<file path="src/rtl/ir_cmd_ctrl.sv">
// rtl/ir_cmd_ctrl.sv - NEC command decode, TV state registers and held-key repeat control
module ir_cmd_ctrl #(
  parameter logic [7:0]  DEV_ADDR     = 8'h4D,
  parameter int unsigned CH_MAX       = 99,
  parameter int unsigned VOL_MAX      = 40,
  parameter int unsigned VOL_DEFAULT  = 10,
  parameter int unsigned REPEAT_DIV   = 2,
  parameter int unsigned HOLD_TIMEOUT = 6_000_000
) (
  input  logic        sys_clk,
  input  logic        sys_rst,
  input  logic [19:0] data,
  input  logic        data_valid,
  input  logic        repeat_en,
  output logic        power_on,
  output logic [6:0]  channel,
  output logic [5:0]  volume,
  output logic        cmd_strobe,
  output logic [2:0]  cmd_id,
  output logic        unknown_cmd
);

  localparam int CNT_W = (HOLD_TIMEOUT > 2) ? $clog2(HOLD_TIMEOUT) : 1;
  localparam int RC_W  = $clog2(REPEAT_DIV + 1);

  localparam logic [CNT_W-1:0] CNT_LAST = CNT_W'(HOLD_TIMEOUT - 1);
  localparam logic [RC_W-1:0]  RC_LAST  = RC_W'(REPEAT_DIV - 1);
  localparam logic [6:0]       CH_TOP   = 7'(CH_MAX);
  localparam logic [5:0]       VOL_TOP  = 6'(VOL_MAX);
  localparam logic [5:0]       VOL_RST  = 6'(VOL_DEFAULT);

  localparam logic [2:0] ACT_NONE   = 3'd0;
  localparam logic [2:0] ACT_PWR    = 3'd1;
  localparam logic [2:0] ACT_CH_DN  = 3'd2;
  localparam logic [2:0] ACT_CH_UP  = 3'd3;
  localparam logic [2:0] ACT_VOL_DN = 3'd4;
  localparam logic [2:0] ACT_VOL_UP = 3'd5;

  typedef enum logic {ST_IDLE, ST_HOLD} state_t;

  state_t           state, state_nxt;
  logic [CNT_W-1:0] hold_cnt, hold_cnt_nxt;
  logic [RC_W-1:0]  rep_cnt, rep_cnt_nxt;
  logic [2:0]       hold_act, hold_act_nxt;
  logic             frame_pend, frame_pend_nxt;
  logic             unknown_nxt;
  logic [2:0]       dec;
  logic [2:0]       act;

  logic        dv_d1, dv_d2, rp_d1, rp_d2;
  logic [15:0] data_q;
  logic        frame_ev, rep_ev;
  logic        unused_data_hi;

  assign unused_data_hi = ^data[19:16];

  // A frame held back one cycle (pending) keeps strobes from landing back to back.
  assign frame_ev = (dv_d1 & ~dv_d2) | frame_pend;
  assign rep_ev   = rp_d1 & ~rp_d2;

  // Register the receiver handshakes once for edge detection; capture the frame on its rising edge.
  always_ff @(posedge sys_clk) begin
    if (sys_rst) begin
      dv_d1  <= 1'b0;
      dv_d2  <= 1'b0;
      rp_d1  <= 1'b0;
      rp_d2  <= 1'b0;
      data_q <= '0;
    end else begin
      dv_d1 <= data_valid;
      dv_d2 <= dv_d1;
      rp_d1 <= repeat_en;
      rp_d2 <= rp_d1;
      if (data_valid && !dv_d1) begin
        data_q <= data[15:0];
      end
    end
  end

  // Decode frames and repeats into at most one action and the next hold-FSM state.
  always_comb begin
    state_nxt      = state;
    hold_cnt_nxt   = hold_cnt;
    rep_cnt_nxt    = rep_cnt;
    hold_act_nxt   = hold_act;
    frame_pend_nxt = 1'b0;
    unknown_nxt    = 1'b0;
    dec            = ACT_NONE;
    act            = ACT_NONE;

    if (state == ST_HOLD) begin
      if (hold_cnt == CNT_LAST) begin
        state_nxt = ST_IDLE;
      end else begin
        hold_cnt_nxt = hold_cnt + 1'b1;
      end
    end

    if (frame_ev) begin
      if (cmd_strobe) begin
        frame_pend_nxt = 1'b1;
      end else if (data_q[15:8] == DEV_ADDR) begin
        case (data_q[7:0])
          8'h80:   dec = ACT_PWR;
          8'h38:   dec = ACT_CH_DN;
          8'h18:   dec = ACT_CH_UP;
          8'h08:   dec = ACT_VOL_DN;
          8'h30:   dec = ACT_VOL_UP;
          default: unknown_nxt = 1'b1;
        endcase
        // With the set off only the power key gets through.
        if (dec == ACT_PWR || (dec != ACT_NONE && power_on)) begin
          act = dec;
        end
        if (act == ACT_VOL_DN || act == ACT_VOL_UP) begin
          state_nxt    = ST_HOLD;
          hold_act_nxt = act;
          hold_cnt_nxt = '0;
          rep_cnt_nxt  = '0;
        end else if (act != ACT_NONE) begin
          state_nxt = ST_IDLE;
        end
      end
    end else if (state == ST_HOLD && rep_ev && !cmd_strobe) begin
      // A repeat wins over a timeout expiring in the same cycle.
      state_nxt    = ST_HOLD;
      hold_cnt_nxt = '0;
      if (rep_cnt == RC_LAST) begin
        rep_cnt_nxt = '0;
        act         = hold_act;
      end else begin
        rep_cnt_nxt = rep_cnt + 1'b1;
      end
    end
  end

  // Hold-FSM state register and TV state/action registers.
  always_ff @(posedge sys_clk) begin
    if (sys_rst) begin
      state       <= ST_IDLE;
      hold_cnt    <= '0;
      rep_cnt     <= '0;
      hold_act    <= ACT_NONE;
      frame_pend  <= 1'b0;
      power_on    <= 1'b0;
      channel     <= 7'd1;
      volume      <= VOL_RST;
      cmd_strobe  <= 1'b0;
      cmd_id      <= ACT_NONE;
      unknown_cmd <= 1'b0;
    end else begin
      state       <= state_nxt;
      hold_cnt    <= hold_cnt_nxt;
      rep_cnt     <= rep_cnt_nxt;
      hold_act    <= hold_act_nxt;
      frame_pend  <= frame_pend_nxt;
      unknown_cmd <= unknown_nxt;
      cmd_strobe  <= (act != ACT_NONE);
      if (act != ACT_NONE) begin
        cmd_id <= act;
      end
      case (act)
        ACT_PWR:    power_on <= !power_on;
        ACT_CH_DN:  channel  <= (channel <= 7'd1) ? CH_TOP : channel - 7'd1;
        ACT_CH_UP:  channel  <= (channel >= CH_TOP) ? 7'd1 : channel + 7'd1;
        ACT_VOL_DN: if (volume != 6'd0) volume <= volume - 6'd1;
        ACT_VOL_UP: if (volume < VOL_TOP) volume <= volume + 6'd1;
        default: ;
      endcase
    end
  end

endmodule
</file>
<file path="config.mk">
export PLATFORM = asap7
export DESIGN_NAME = ir_cmd_ctrl
export DESIGN_NICKNAME = d
export VERILOG_FILES = /design/src/rtl/ir_cmd_ctrl.sv
export SDC_FILE = /design/constraint.sdc
export NUM_CORES = 1
export LEC_CHECK = 0
export BUFFER_PORTS_ARGS = -buffer_cell BUFx3_ASAP7_75t_R
export CAP_MARGIN = 20
export CORE_ASPECT_RATIO = 1.75
export CORE_UTILIZATION = 55
export CORNER = WC
export CTS_BUF_LIST = BUFx8_ASAP7_75t_R
export DETAILED_ROUTE_END_ITERATION = 8
export MAX_ROUTING_LAYER = M5
export PLACE_DENSITY = 0.85
export SYNTH_ARGS = -nofsm -noshare
export SYNTH_HDL_FRONTEND = slang
export SYNTH_SLANG_ARGS = --single-unit
</file>
<file path="constraint.sdc">
# times in ps, capacitances in fF
create_clock -name sys_clk -period 580 [get_ports sys_clk]
set_clock_uncertainty 10 [all_clocks]
set_input_delay 58 -clock sys_clk [delete_from_list [all_inputs] [get_ports sys_clk]]
set_output_delay 58 -clock sys_clk [all_outputs]
set_load 0.5 [all_outputs]
</file>
# Word-level counts from Yosys, hierarchy flattened
# Index checks and enable logic that the tools add are counted.
[classes]
addsub = 6
magnitude_cmp = 3
n_eq_ne = 21
n_mux = 42
n_bitwise = 8
n_reduce_logical = 22
[ops]
columns = ["cell", "count"]
rows = [
  ["$mux 23", 7],
  ["$mux 3", 12],
  ["$add 23x1->23 const B", 1],
  ["$eq 23x23->1 const B", 1],
  ["$eq 8x6->1 const B", 2],
  ["$pmux 3 s5", 1],
  ["$mux 7", 2],
  ["$pmux 7 s2", 1],
  ["$eq 3x3->1 const B", 4],
  ["$mux 2", 6],
  ["$mux 6", 2],
  ["$pmux 6 s2", 1],
  ["$mux 1", 10],
  ["$reduce_bool 3->1", 3],
  ["$eq 8x4->1 const B", 1],
  ["$eq 8x5->1 const B", 1],
  ["$eq 8x7->1 const B", 1],
  ["$eq 8x8->1 const B", 1],
  ["$reduce_and 4->1", 2],
  ["$add 7x1->7 const B", 1],
  ["$ge 7x7->1 const B", 1],
  ["$le 7x1->1 const B", 1],
  ["$sub 7x1->7 const B", 1],
  ["$add 6x1->6 const B", 1],
  ["20 further kinds", 38],
]
[word_totals]
regBits = 69
inputBits = 24

# Longest topological paths before layout
# Gate-level depths: netlist of the first run.
[depth]
word_depth = 18
depth_mapped = 14

# Least setup slack after synthesis of the first run
# Ideal clock, no wire load.
[synth_path]
path_type = "reg2reg"
from = "register cmd_strobe"
to = "register volume[4]"
setup_time_ps = 28.7
arrival_ps = 611.9
t_required_ps = 541.3
path_slack_ps = -70.6
stages_incl_launch_ff = 15
path_buffers = 2
synth_period_minus_slack_ps = 650.6
cell_sequence = "DFFHQNx1 INVx4 OR4x2 OR4x1 BUFx6f NOR2x2 NOR2x1 BUFx2 NOR3x1 FAx1 INVx1 AND3x1 OA21x2 OA211x2 AO21x1"
[synth_between]
elab_chain_len = 7
word_cells_on_any_way = 12
cone_classes = "4 x eq/ne; 4 x mux; 4 x reduce/logical"
[synth_lines]
columns = ["element", "line", "rtl"]
rows = [
  ["from (decl)", "18", "output logic cmd_strobe,"],
  ["from (signal assigned)", "158", "cmd_strobe <= (act != ACT_NONE);"],
  ["$logic_not 1->1", "124", "end else if (state == ST_HOLD && rep_ev && !cmd_strobe) begin"],
  ["$logic_and 1x1->1", "124", ""],
  ["$mux 3", "124", ""],
  ["$mux 3 *", "99", "if (frame_ev) begin"],
  ["$eq 3x3->1", "162", "case (act)"],
  ["$ne 2x2->1 (no line) or $reduce_bool 2->1 (tied branches)", "-", ""],
  ["$reduce_and 3->1 (no line)", "-", ""],
  ["to (signal assigned)", "166", "ACT_VOL_DN: if (volume != 6'd0) volume <= volume - 6'd1;"],
  ["to (signal assigned)", "167", "ACT_VOL_UP: if (volume < VOL_TOP) volume <= volume + 6'd1;"],
  ["to (decl)", "17", "output logic [5:0] volume,"],
]
# Mark *: on every way between the ends. The rest lies on a longest branch, timed or not.
# A chain may end at the register's enable or synchronous reset.

# Final worst setup path of the first run
[layout_path]
from = "register data_q[4]"
to = "register volume[4]"
[layout_between]
elab_chain_len = 18
word_cells_on_any_way = 27
cone_classes = "10 x eq/ne; 12 x mux; 5 x reduce/logical"
[layout_lines]
columns = ["element", "line", "rtl"]
rows = [
  ["from (decl)", "51", "logic [15:0] data_q;"],
  ["from (signal assigned)", "75", "data_q <= data[15:0];"],
  ["$eq 8x6->1 (tied with other cells)", "103", "case (data_q[7:0])"],
  ["$pmux 3 s5 *", "103", ""],
  ["$mux 3 *", "102", "end else if (data_q[15:8] == DEV_ADDR) begin"],
  ["$mux 3 *", "100", "if (cmd_strobe) begin"],
  ["$mux 3 *", "99", ""],
  ["$reduce_bool 3->1", "112", "if (dec == ACT_PWR || (dec != ACT_NONE && power_on)) begin"],
  ["$logic_and 1x1->1", "112", ""],
  ["$logic_or 1x1->1", "112", ""],
  ["[2 not listed]", "-", ""],
  ["$mux 3 *", "100", ""],
  ["$mux 3 *", "99", ""],
  ["$mux 3 *", "102", ""],
  ["$mux 3 *", "100", ""],
  ["$mux 3 *", "99", ""],
  ["$eq 3x3->1", "162", ""],
  ["$ne 2x2->1 (no line) or $reduce_bool 2->1 (tied branches)", "-", ""],
  ["$reduce_and 3->1 (no line)", "-", ""],
]
# Mark *: on every way between the ends. The rest lies on a longest branch, timed or not. The select of a mux whose other input is x is not followed.

==> results.tsv, run 1 <==
stage	metric	value	unit
worst_hold_path	min_to	data_q[14]	
worst_setup_path	crit_buf_inv	2	
placement	routabilityCongestion	0.5723	
routing	routed_wl	983	µm
timing	grt_setup_unrepaired	yes	
placement	portBuffers	38	
timing	final_max_slew_viol_count	0	
routing	wl_per_cell	1.625	µm
clocking	cts_tree	built	
placement	place_ws	-14.23	ps
worst_hold_path	min_path_type	primary input to register	
timing	tightest_slew	201.9	ps
global_routing	grt_pass1_vias	3934	
worst_setup_path	r2r_slack	-18	ps
yosys	synth.ff_latch_count	69	
worst_setup_path	critPathSlowestCell	DFFHQNx1	
worst_setup_path	worstSetupPathType	register to register	
timing	setup_viol	1	
flow_run	drv_cap	0	
worst_hold_path	min-delay-start	data[14]	
timing	final-hold-violation-count	0	
layout	fin_nets	527	
pwr	power_switching	0.05450	mW
routing	num_vias	3940	
worst_hold_path	hold_depth	2	
pwr	switching_share	23.72	%
yosys	yosysWarnings	1	
routing	drtIter0Drc	64	
global_routing	overflow	0	
layout	final_common_cell	DFFHQNx1	
global_routing	grt_max_degree	33	
worst_setup_path	cp_max_fo	5	
clocking	insertion_delay	76	ps
timing	timing.fmax	1671	MHz
layout	synthToLayoutAreaGrowth	16.36	%
global_routing	grt_pass1_wl	1687	µm
timing	fin_crit	598.4	ps
status	run_status	finished with violations	
yosys	syn_area_per_cell	0.1269	µm²
pwr	total_power	0.2298	mW
worst_setup_path	critPathRequiredTime	640	ps
die	dieArea	148.5	µm²
routing	drt.antenna.violating_nets	0	
die	ios	43	
timing	worst_slack	-18.43	ps
worst_setup_path	end_kind	register	
die	fp.coreArea	100.7	µm²
timing	max_slew_margin	36.89	%
status	violations	negative setup slack	
worst_setup_path	cp_common_cell	OA211x2	
die	fp.dieH	15.39	µm
timing	fin_hold_ws	18.55	ps
yosys	async_flop_share	0	%
layout	multi_input_area	31.39	µm²
clocking	cts_root_buffer	BUFx8	
yosys	synthDistinctLibCells	43	
routing	drc	0	
placement	detailed_place_hpwl	737.3	µm
layout	fillers	545	
worst_setup_path	critPathLaunchType	register	
clocking	clkTransAtPathRegs	24	ps
layout	layout-drive-gt1-share	41.42	%
pwr	cellPowerDensity	3506	nW/µm²
die	rows	49	
layout	fin_cells	605	
worst_setup_path	worstPathArrival	659	ps
layout	layout_common_cells	DFFHQNx1, BUFx3, INVx1	
worst_setup_path	max_stage_delay	106	ps
timing	finalCritPeriodShare	103.2	%
die	start_util	55.91	%
worst_setup_path	cpLargestDelayFamily	compound AO/OA/AOI/OAI gates	
pwr	p_leak	893.3	nW
routing	vias_per_cell	6.512	
pwr	clkPwrFrac	39.9	%
die	die_x	9.649	µm
pwr	power.share.sequential	50.7	%
clocking	clockBufferDepth	2	
routing	drtPass1Iterations	2	
clocking	htree_num_levels	3	
pwr	p_comb_share	9.4	%
layout	fin_util	65.06	%
clocking	cts.sinks	69	
yosys	synth-main-ff-cell	DFFHQNx1	
yosys	yosysSeqAreaShare	35.72	%
worst_setup_path	crit_chain	INVx1 > OA211x2 > AND2x2 > OA211x2 > NOR2x2 > NOR3x2 > FAx1 > INVx1 > AND3x1 > OA21x2 > OA211x2 > AO21x1	
layout	regArea	20.12	µm²
pwr	peakVddDrop	1.317	mV
layout	antenna-diode-count	0	
yosys	syn_area	56.32	µm²
yosys	syn-num-nets	469	
pwr	p_int	0.1744	mW
worst_setup_path	worstReg2RegStart	data_q[4]	
clocking	numCtsBuffers	9	
placement	dp_cells	584	
global_routing	track_usage	11.49	%
worst_setup_path	r2r-end	volume[4]	
yosys	synthesis.instances	444	
worst_setup_path	rr_worst_depth	12	
synthesized netlist by cell type, drive strengths merged, types with 10 or more instances:
master / n / area [µm²]
NAND2: 37 / 3.237
AO21: 10 / 0.8748
OA211: 25 / 2.916
DFFHQN: 69 / 20.12
AND3: 29 / 2.537
NOR2: 23 / 2.070
OA21: 16 / 1.633
AND2: 23 / 2.070
OAI21: 11 / 1.283
OR3: 20 / 1.750
OR2: 15 / 1.341
INV: 45 / 2.041
OR4: 10 / 1.050
AND4: 12 / 1.239
BUF: 39 / 3.120
metrics by stage:
| step | setup TNS [ps] | cell area, µm² |
|---|---|---|
| after global routing | -66.26 | 65.54 |
| after global placement | -10.77 | 62.75 |
| after CTS | -9.551 | 65.36 |
| after floorplan | -69.84 | 56.60 |
| final | -18.43 | 65.54 |
| after detailed placement | -21.09 | 62.75 |
kinds of logic (layout without fill, tap and decap cells):
family,after synthesis,after routing,synth area share [%]
compound gates,90,90,19.73
xor+xnor,15,15,4.297
fa+ha+maj,1,1,0.3624
buf+inv,84,147,9.164
flops,69,69,35.72
simple gates,185,185,30.73
layout make-up:
class | count | area share [%]
multi-input cells | 291 | 47.90
flip-flops and latches | 69 | 30.70
repair buffers | 86 | 10.55
well taps | 98 | 4.360
inverters | 45 | 3.115
clock buffers | 10 | 2.670
clock inverters | 6 | 0.7119
layer usage:
layer | wire, µm | global-route usage (%) | up-vias
M1 | - | - | 1639
M2 | 332 | 16.22 | 2119
M3 | 570 | 20.68 | 143
M4 | 50 | 2.384 | 39
M5 | 31 | 2.960 | 0
M6 | 0 | - | 0
M7 | 0 | - | -
worst max-delay path by stage:
stage,from,endpoint,slack (ps),cells past startpoint
4_1_cts,cmd_strobe,volume[4],-10,11
5_1_grt,data_q[4],volume[4],-39,12
3_3_place_gp,cmd_strobe,volume[4],-9,11
6_report,data_q[4],volume[4],-18,12
3_5_place_dp,cmd_strobe,volume[4],-14,11
2_1_floorplan,cmd_strobe,volume[4],-40,14
registers in the layout, indices dropped and copies added (netlist names):
| register | flops |
|---|---|
| power_on | 1 |
| frame_pend | 1 |
| data_q | 16 |
| dv_d2 | 1 |
| dv_d1 | 1 |
| rp_d2 | 1 |
| rp_d1 | 1 |
| cmd_strobe | 1 |
| rep_cnt | 2 |
| unknown_cmd | 1 |
| state | 1 |
| channel | 7 |
| volume | 6 |
| hold_cnt | 23 |
| cmd_id | 3 |
| hold_act | 3 |
power by group through the flow:
stage	Sequential, mW	Clock, mW	Combinational (mW)
floorplan	0.120	0	0.0170
global placement	0.120	0	0.0206
detailed placement	0.120	0	0.0208
CTS	0.116	0.0924	0.0217
global route	0.117	0.0961	0.0228
finish	0.116	0.0916	0.0217
repair_timing:
item | in CTS | in global routing
setup buffers | 2 | 1
hold buffers | 2 | 0
endpoints found under the hold margin | 2 | 0
setup endpoints to repair | 2 | 10
cloned | 0 | 0
pin swaps | 6 | 3
resized for setup | 2 | 2
Power figures use the tool's default switching activity.
==> inputs of run 2 (changes only) <==
CELL_PAD_IN_SITES_DETAIL_PLACEMENT = 0   (was not set)
CELL_PAD_IN_SITES_GLOBAL_PLACEMENT = 2   (was not set)
CORE_UTILIZATION = 36   (was 55)
PLACE_DENSITY = 0.84   (was 0.85)
==> run 2 against run 1 <==
Against the previous run: setup slack worse by 2.4 ps; critical endpoint unchanged; wire length is 6.0% higher; the flow still finishes with violations (negative setup slack); first-iteration DRC count rose by 38%; final cell count increased by 5.0%.
==> results.tsv, run 2 (synthesis results as in run 1) <==
stage	metric	value	unit	change
status	run_status	finished with violations		unchanged
status	violations	negative setup slack		unchanged
clocking	clockBufferDepth	2		unchanged
worst_hold_path	min-delay-start	data[4]		was data[14]
placement	portBuffers	38		unchanged
layout	antenna-diode-count	0		unchanged
pwr	p_comb_share	9.3	%	was 9.4%
layout	layout-drive-gt1-share	42.91	%	was 41.42%
timing	grt_setup_unrepaired	yes		unchanged
routing	wl_m3	593	µm	was 570 µm
timing	fin_hold_ws	16.62	ps	was 18.55 ps
placement	placed_area	63.95	µm²	was 62.75 µm²
routing	drc	0		unchanged
global_routing	grt_pass1_wl	1761	µm	was 1687 µm
layout	fin_util	44.29	%	was 65.06%
layout	final_area	67.42	µm²	was 65.54 µm²
worst_setup_path	startpoint	cmd_strobe		was data_q[4]
clocking	insertion_delay	77	ps	was 76 ps
routing	drtPass1Iterations	2		unchanged
flow_run	drv_cap	0		unchanged
placement	dp_cells	613		was 584
timing	setup_tns	-76.56	ps	was -18.43 ps
worst_setup_path	max_stage_delay	96	ps	was 106 ps
timing	finalCritPeriodShare	103.6	%	was 103.2%
pwr	p_leak	927.4	nW	was 893.3 nW
layout	largest-register	hold_cnt		unchanged
routing	vias_per_cell	6.195		was 6.512
timing	setup_viol	8		was 1
routing	drt.antenna.violating_nets	0		unchanged
clocking	numCtsBuffers	9		unchanged
pwr	switching_share	24.83	%	was 23.72%
worst_hold_path	min_path_type	primary input to register		unchanged
global_routing	track_usage	8.094	%	was 11.49%
clocking	cts.sinks	69		unchanged
worst_setup_path	worstReg2RegStart	cmd_strobe		was data_q[4]
clocking	cts_tree	built		unchanged
placement	routabilityCongestion	0.5263		was 0.5723
die	fp.dieH	18.55	µm	was 15.39 µm
routing	routed_wl	1042	µm	was 983 µm
worst_setup_path	crit_chain	INVx4 > OR4x2 > OR4x2 > OAI22x1 > NOR3x2 > FAx1 > INVx1 > AND3x1 > OA21x2 > OA211x2 > AO21x1		was INVx1 > OA211x2 > AND2x2 > OA211x2 > NOR2x2 > NOR3x2 > FAx1 > INVx1 > AND3x1 > OA21x2 > OA211x2 > AO21x1
timing	max_slew_margin	36.95	%	was 36.89%
timing	fin_crit	600.8	ps	was 598.4 ps
layout	fin_nets	535		was 527
routing	drtIter0Drc	88		was 64
layout	layout_common_cells	DFFHQNx1, BUFx2, INVx1, BUFx3, NAND2x1		was DFFHQNx1, BUFx3, INVx1
routing	num_vias	3934		was 3940
die	rows	60		was 49
layout	largest_reg_flops	23		unchanged
worst_setup_path	critPathRequiredTime	640	ps	about the same
pwr	cellPowerDensity	3490	nW/µm²	was 3506 nW/µm²
pwr	power_switching	0.05842	mW	was 0.05450 mW
pwr	p_int	0.1760	mW	was 0.1744 mW
worst_setup_path	worstSetupPathType	register to register		unchanged
timing	final_max_slew_viol_count	0		unchanged
clocking	cts_root_buffer	BUFx8		unchanged
pwr	peakVddDrop	1.178	mV	was 1.317 mV
worst_setup_path	cp_max_fo	5		unchanged
routing	wl_m4	43	µm	was 50 µm
timing	tightest_slew	201.7	ps	was 201.9 ps
routing	wl_per_cell	1.641	µm	was 1.625 µm
die	die_x	11.46	µm	was 9.649 µm
layout	synthToLayoutAreaGrowth	19.70	%	was 16.36%
placement	detailed_place_hpwl	793.6	µm	was 737.3 µm
pwr	power.share.sequential	49.5	%	was 50.7%
worst_setup_path	critPathSlowestCell	DFFHQNx1		unchanged
global_routing	overflow	0		unchanged
layout	final_common_cell	DFFHQNx1		unchanged
die	fp.coreArea	152.2	µm²	was 100.7 µm²
worst_setup_path	end_kind	register		unchanged
die	start_util	37.00	%	was 55.91%
layout	reg_top3	hold_cnt (23), data_q (16), channel (7)		unchanged
pwr	total_power	0.2353	mW	was 0.2298 mW
routing	m2Wirelength	375	µm	was 332 µm
timing	timing.fmax	1664	MHz	was 1671 MHz
clocking	htree_num_levels	3		unchanged
die	ios	43		unchanged
worst_setup_path	worstPathArrival	661	ps	was 659 ps
layout	fin_cells	635		was 605
global_routing	grt_max_degree	33		unchanged
placement	place_ws	-19.52	ps	was -14.23 ps
worst_setup_path	cp_common_cell	OR4x2		was OA211x2
timing	worst_slack	-20.83	ps	was -18.43 ps
timing	final-hold-violation-count	0		unchanged
die	dieArea	212.4	µm²	was 148.5 µm²
pwr	clkPwrFrac	41.2	%	was 39.9%
clocking	clkTransAtPathRegs	26	ps	was 24 ps
worst_setup_path	critPathLaunchType	register		unchanged
global_routing	grt_pass1_vias	3995		was 3934
run 2: worst max-delay path, delay by kind of cell, from the launching register on:
family	cells	cell delay [ps]
simple gates	4	225
compound gates	4	158
fa+ha+maj	1	62
flops	1	96
buf+inv	2	43
run 2: final cells by class:
type / instances / area (µm²)
Fill cell: 809 / 84.80
Multi-Input combinational cell: 291 / 31.68
Sequential cell: 69 / 20.12
Timing Repair Buffer: 94 / 7.757
Tap cell: 120 / 3.499
Inverter: 45 / 2.041
Clock buffer: 10 / 1.750
Clock inverter: 6 / 0.5686
run 2: power groups by stage:
stage / Sequential (mW) / Combinational [mW] / Clock, mW
after detailed placement: 0.120 / 0.0216 / 0
after floorplan: 0.120 / 0.0170 / 0
final: 0.117 / 0.0219 / 0.0969
after global placement: 0.120 / 0.0215 / 0
after CTS: 0.117 / 0.0219 / 0.0981
after global routing: 0.117 / 0.0232 / 0.102
run 2: timing repair:
item / 4_1_cts / 5_1_grt
gates resized for setup: 4 / 12
pin swaps: 1 / 14
hold buffers: 2 / 0
setup buffers: 0 / 4
endpoints found under the setup margin: 6 / 9
endpoints found under the hold margin: 2 / 0
run 2: final timing paths:
| kind | to | slack [ps] | depth (start not counted) |
|---|---|---|---|
| worst min-delay path | data_q[4] | 17 | 2 |
| worst max-delay path | volume[4] | -21 | 11 |
| worst min register to register | rp_d2 | 80 | 1 |
| worst max register to register | volume[4] | -21 | 11 |
run 2: metal layers:
| layer | share of wire [%] | vias to the layer above | global-route usage, % |
|---|---|---|---|
| M3 | 57 | 112 | 14.90 |
| M2 | 36 | 2130 | 11.41 |
| M4 | 4.1 | 37 | 1.618 |
| M1 | - | 1655 | - |
| M6 | 0 | 0 | - |
| M7 | 0 | - | - |
| M5 | 2.9 | 0 | 1.837 |
==> inputs of run 3 (changes only) <==
PLACE_DENSITY = 0.79   (was 0.84)
==> run 3 against run 2 <==
Against the previous run: worst hold slack improved by 0.42 ps; largest cell class unchanged; sequential power about the same; register-to-register slack improved by 3 ps; the flow still finishes with violations (negative setup slack).
==> results.tsv, run 3 (synthesis results as in run 1) <==
stage	metric	value	unit	change
die	fp.coreArea	152.2	µm²	unchanged
routing	routed_wl	1069	µm	was 1042 µm
routing	wl_per_cell	1.670	µm	was 1.641 µm
global_routing	track_usage	8.319	%	was 8.094%
layout	fin_cells	640		was 635
timing	fin_hold_ws	17.04	ps	was 16.62 ps
clocking	cts_tree	built		unchanged
flow_run	drv_cap	0		unchanged
layout	layout_common_cells	DFFHQNx1, BUFx3, BUFx2		was DFFHQNx1, BUFx2, INVx1, BUFx3, NAND2x1
pwr	peakVddDrop	1.178	mV	about the same
layout	largest_reg_flops	23		unchanged
pwr	p_comb_share	9.5	%	was 9.3%
clocking	htree_num_levels	3		unchanged
pwr	p_leak	924.7	nW	was 927.4 nW
routing	drc	0		unchanged
timing	timing.fmax	1672	MHz	was 1664 MHz
clocking	cts.sinks	69		unchanged
clocking	numCtsBuffers	9		unchanged
clocking	insertion_delay	77	ps	about the same
layout	antenna-diode-count	0		unchanged
placement	routabilityCongestion	0.5344		was 0.5263
worst_setup_path	critPathLaunchType	register		unchanged
worst_setup_path	worstPathArrival	660	ps	was 661 ps
global_routing	grt_pass1_vias	3880		was 3995
pwr	total_power	0.2351	mW	was 0.2353 mW
placement	dp_cells	615		was 613
pwr	power.share.sequential	49.5	%	about the same
die	rows	60		unchanged
worst_setup_path	crit_chain	INVx4 > BUFx6f > OR3x1 > OR5x2 > OAI22x1 > NOR3x2 > FAx1 > INVx1 > AND3x1 > OA21x2 > OA211x2 > AO21x1		was INVx4 > OR4x2 > OR4x2 > OAI22x1 > NOR3x2 > FAx1 > INVx1 > AND3x1 > OA21x2 > OA211x2 > AO21x1
pwr	p_int	0.1727	mW	was 0.1760 mW
timing	grt_setup_unrepaired	yes		unchanged
timing	max_slew_margin	51.14	%	was 36.95%
timing	worst_slack	-17.97	ps	was -20.83 ps
timing	setup_viol	6		was 8
routing	drtIter0Drc	96		was 88
placement	portBuffers	38		unchanged
die	ios	43		unchanged
routing	num_vias	3951		was 3934
timing	tightest_slew	156.3	ps	was 201.7 ps
worst_setup_path	max_stage_delay	97	ps	was 96 ps
status	violations	negative setup slack		unchanged
clocking	clkTransAtPathRegs	26	ps	about the same
pwr	switching_share	26.14	%	was 24.83%
layout	final_common_cell	DFFHQNx1		unchanged
die	dieArea	212.4	µm²	unchanged
routing	wl_m3	603	µm	was 593 µm
pwr	cellPowerDensity	3468	nW/µm²	was 3490 nW/µm²
global_routing	overflow	0		unchanged
worst_setup_path	critPathSlowestCell	OR5x2		was DFFHQNx1
worst_setup_path	worstSetupPathType	register to register		unchanged
layout	layout-drive-gt1-share	43.08	%	was 42.91%
layout	reg_top3	hold_cnt (23), data_q (16), channel (7)		unchanged
status	run_status	finished with violations		unchanged
worst_setup_path	crit_buf_inv	3		was 2
timing	setup_tns	-52.38	ps	was -76.56 ps
clocking	cts_root_buffer	BUFx8		unchanged
routing	wl_m4	35	µm	was 43 µm
clocking	clockBufferDepth	2		unchanged
worst_hold_path	min_path_type	primary input to register		unchanged
worst_setup_path	cp_max_fo	4		was 5
layout	synthToLayoutAreaGrowth	20.37	%	was 19.70%
layout	fin_nets	540		was 535
global_routing	grt_max_degree	32		was 33
worst_setup_path	end_kind	register		unchanged
timing	final-hold-violation-count	0		unchanged
timing	final_max_slew_viol_count	0		unchanged
die	start_util	37.00	%	unchanged
routing	drtPass1Iterations	2		unchanged
layout	largest-register	hold_cnt		unchanged
timing	fin_crit	598.0	ps	was 600.8 ps
die	fp.dieH	18.55	µm	unchanged
routing	drt.antenna.violating_nets	0		unchanged
worst_setup_path	cpLargestDelayFamily	simple AND/OR/NAND/NOR gates		unchanged
pwr	power_switching	0.06146	mW	was 0.05842 mW
layout	fin_util	44.54	%	was 44.29%
placement	detailed_place_hpwl	801.4	µm	was 793.6 µm
pwr	clkPwrFrac	41.0	%	was 41.2%
timing	finalCritPeriodShare	103.1	%	was 103.6%
routing	m2Wirelength	394	µm	was 375 µm
die	die_x	11.46	µm	unchanged
global_routing	grt_pass1_wl	1767	µm	was 1761 µm
routing	vias_per_cell	6.173		was 6.195
worst_setup_path	critPathRequiredTime	642	ps	was 640 ps
-- run 3: cell count changes in the layout (fill, tap and decap cells not counted), sizes merged --
cell / delta
CKINVDC: +2
BUF: +4
INV: -1
-- run 3: stage by stage --
stage / worst slack (ps) / area, µm²
after floorplan: -40.35 / 56.60
after global placement: -17.51 / 64.24
after detailed placement: -18.45 / 64.24
after CTS: -21.13 / 67.17
after global routing: -30.11 / 67.80
final: -17.97 / 67.80
-- run 3: worst paths after layout --
| check | start | endpoint | slack (ps) | cells after the start |
|---|---|---|---|---|
| worst min-delay path | data[10] | data_q[10] | 17 | 2 |
| worst max-delay path | cmd_strobe | volume[4] | -18 | 12 |
| worst min register to register | rp_d1 | rp_d2 | 75 | 1 |
| worst max register to register | cmd_strobe | volume[4] | -18 | 12 |
-- run 3: what timing repair did --
item	4_1_cts	5_1_grt
hold endpoints to repair	2	0
setup buffers	1	6
setup endpoints to repair	9	12
hold buffers	2	0
gates resized for setup	2	5
pin swaps	8	6
-- run 3: power by group through the flow --
| stage | Clock [mW] | Combinational [mW] | Sequential, mW |
|---|---|---|---|
| 2_1_floorplan | 0 | 0.0170 | 0.120 |
| 4_1_cts | 0.0978 | 0.0218 | 0.116 |
| 3_5_place_dp | 0 | 0.0215 | 0.120 |
| 3_3_place_gp | 0 | 0.0214 | 0.120 |
| 6_report | 0.0965 | 0.0223 | 0.116 |
| 5_1_grt | 0.102 | 0.0235 | 0.116 |
-- run 3: metal layers --
layer | GRT usage, % | up-vias | part of all wire, %
M5 | 2.411 | 0 | 3.3
M6 | - | 0 | 0
M3 | 14.60 | 96 | 56
M7 | - | - | 0
M4 | 1.543 | 36 | 3.3
M1 | - | 1665 | -
M2 | 12.23 | 2154 | 37
-- run 3: cell type report --
class	instances	area, µm²
clock buffer	9	1.575
clock inverter	7	1.108
fill	801	84.42
inverter	45	2.041
multi-input combinational	291	31.36
sequential	69	20.12
tap	120	3.499
timing repair buffer	99	8.092
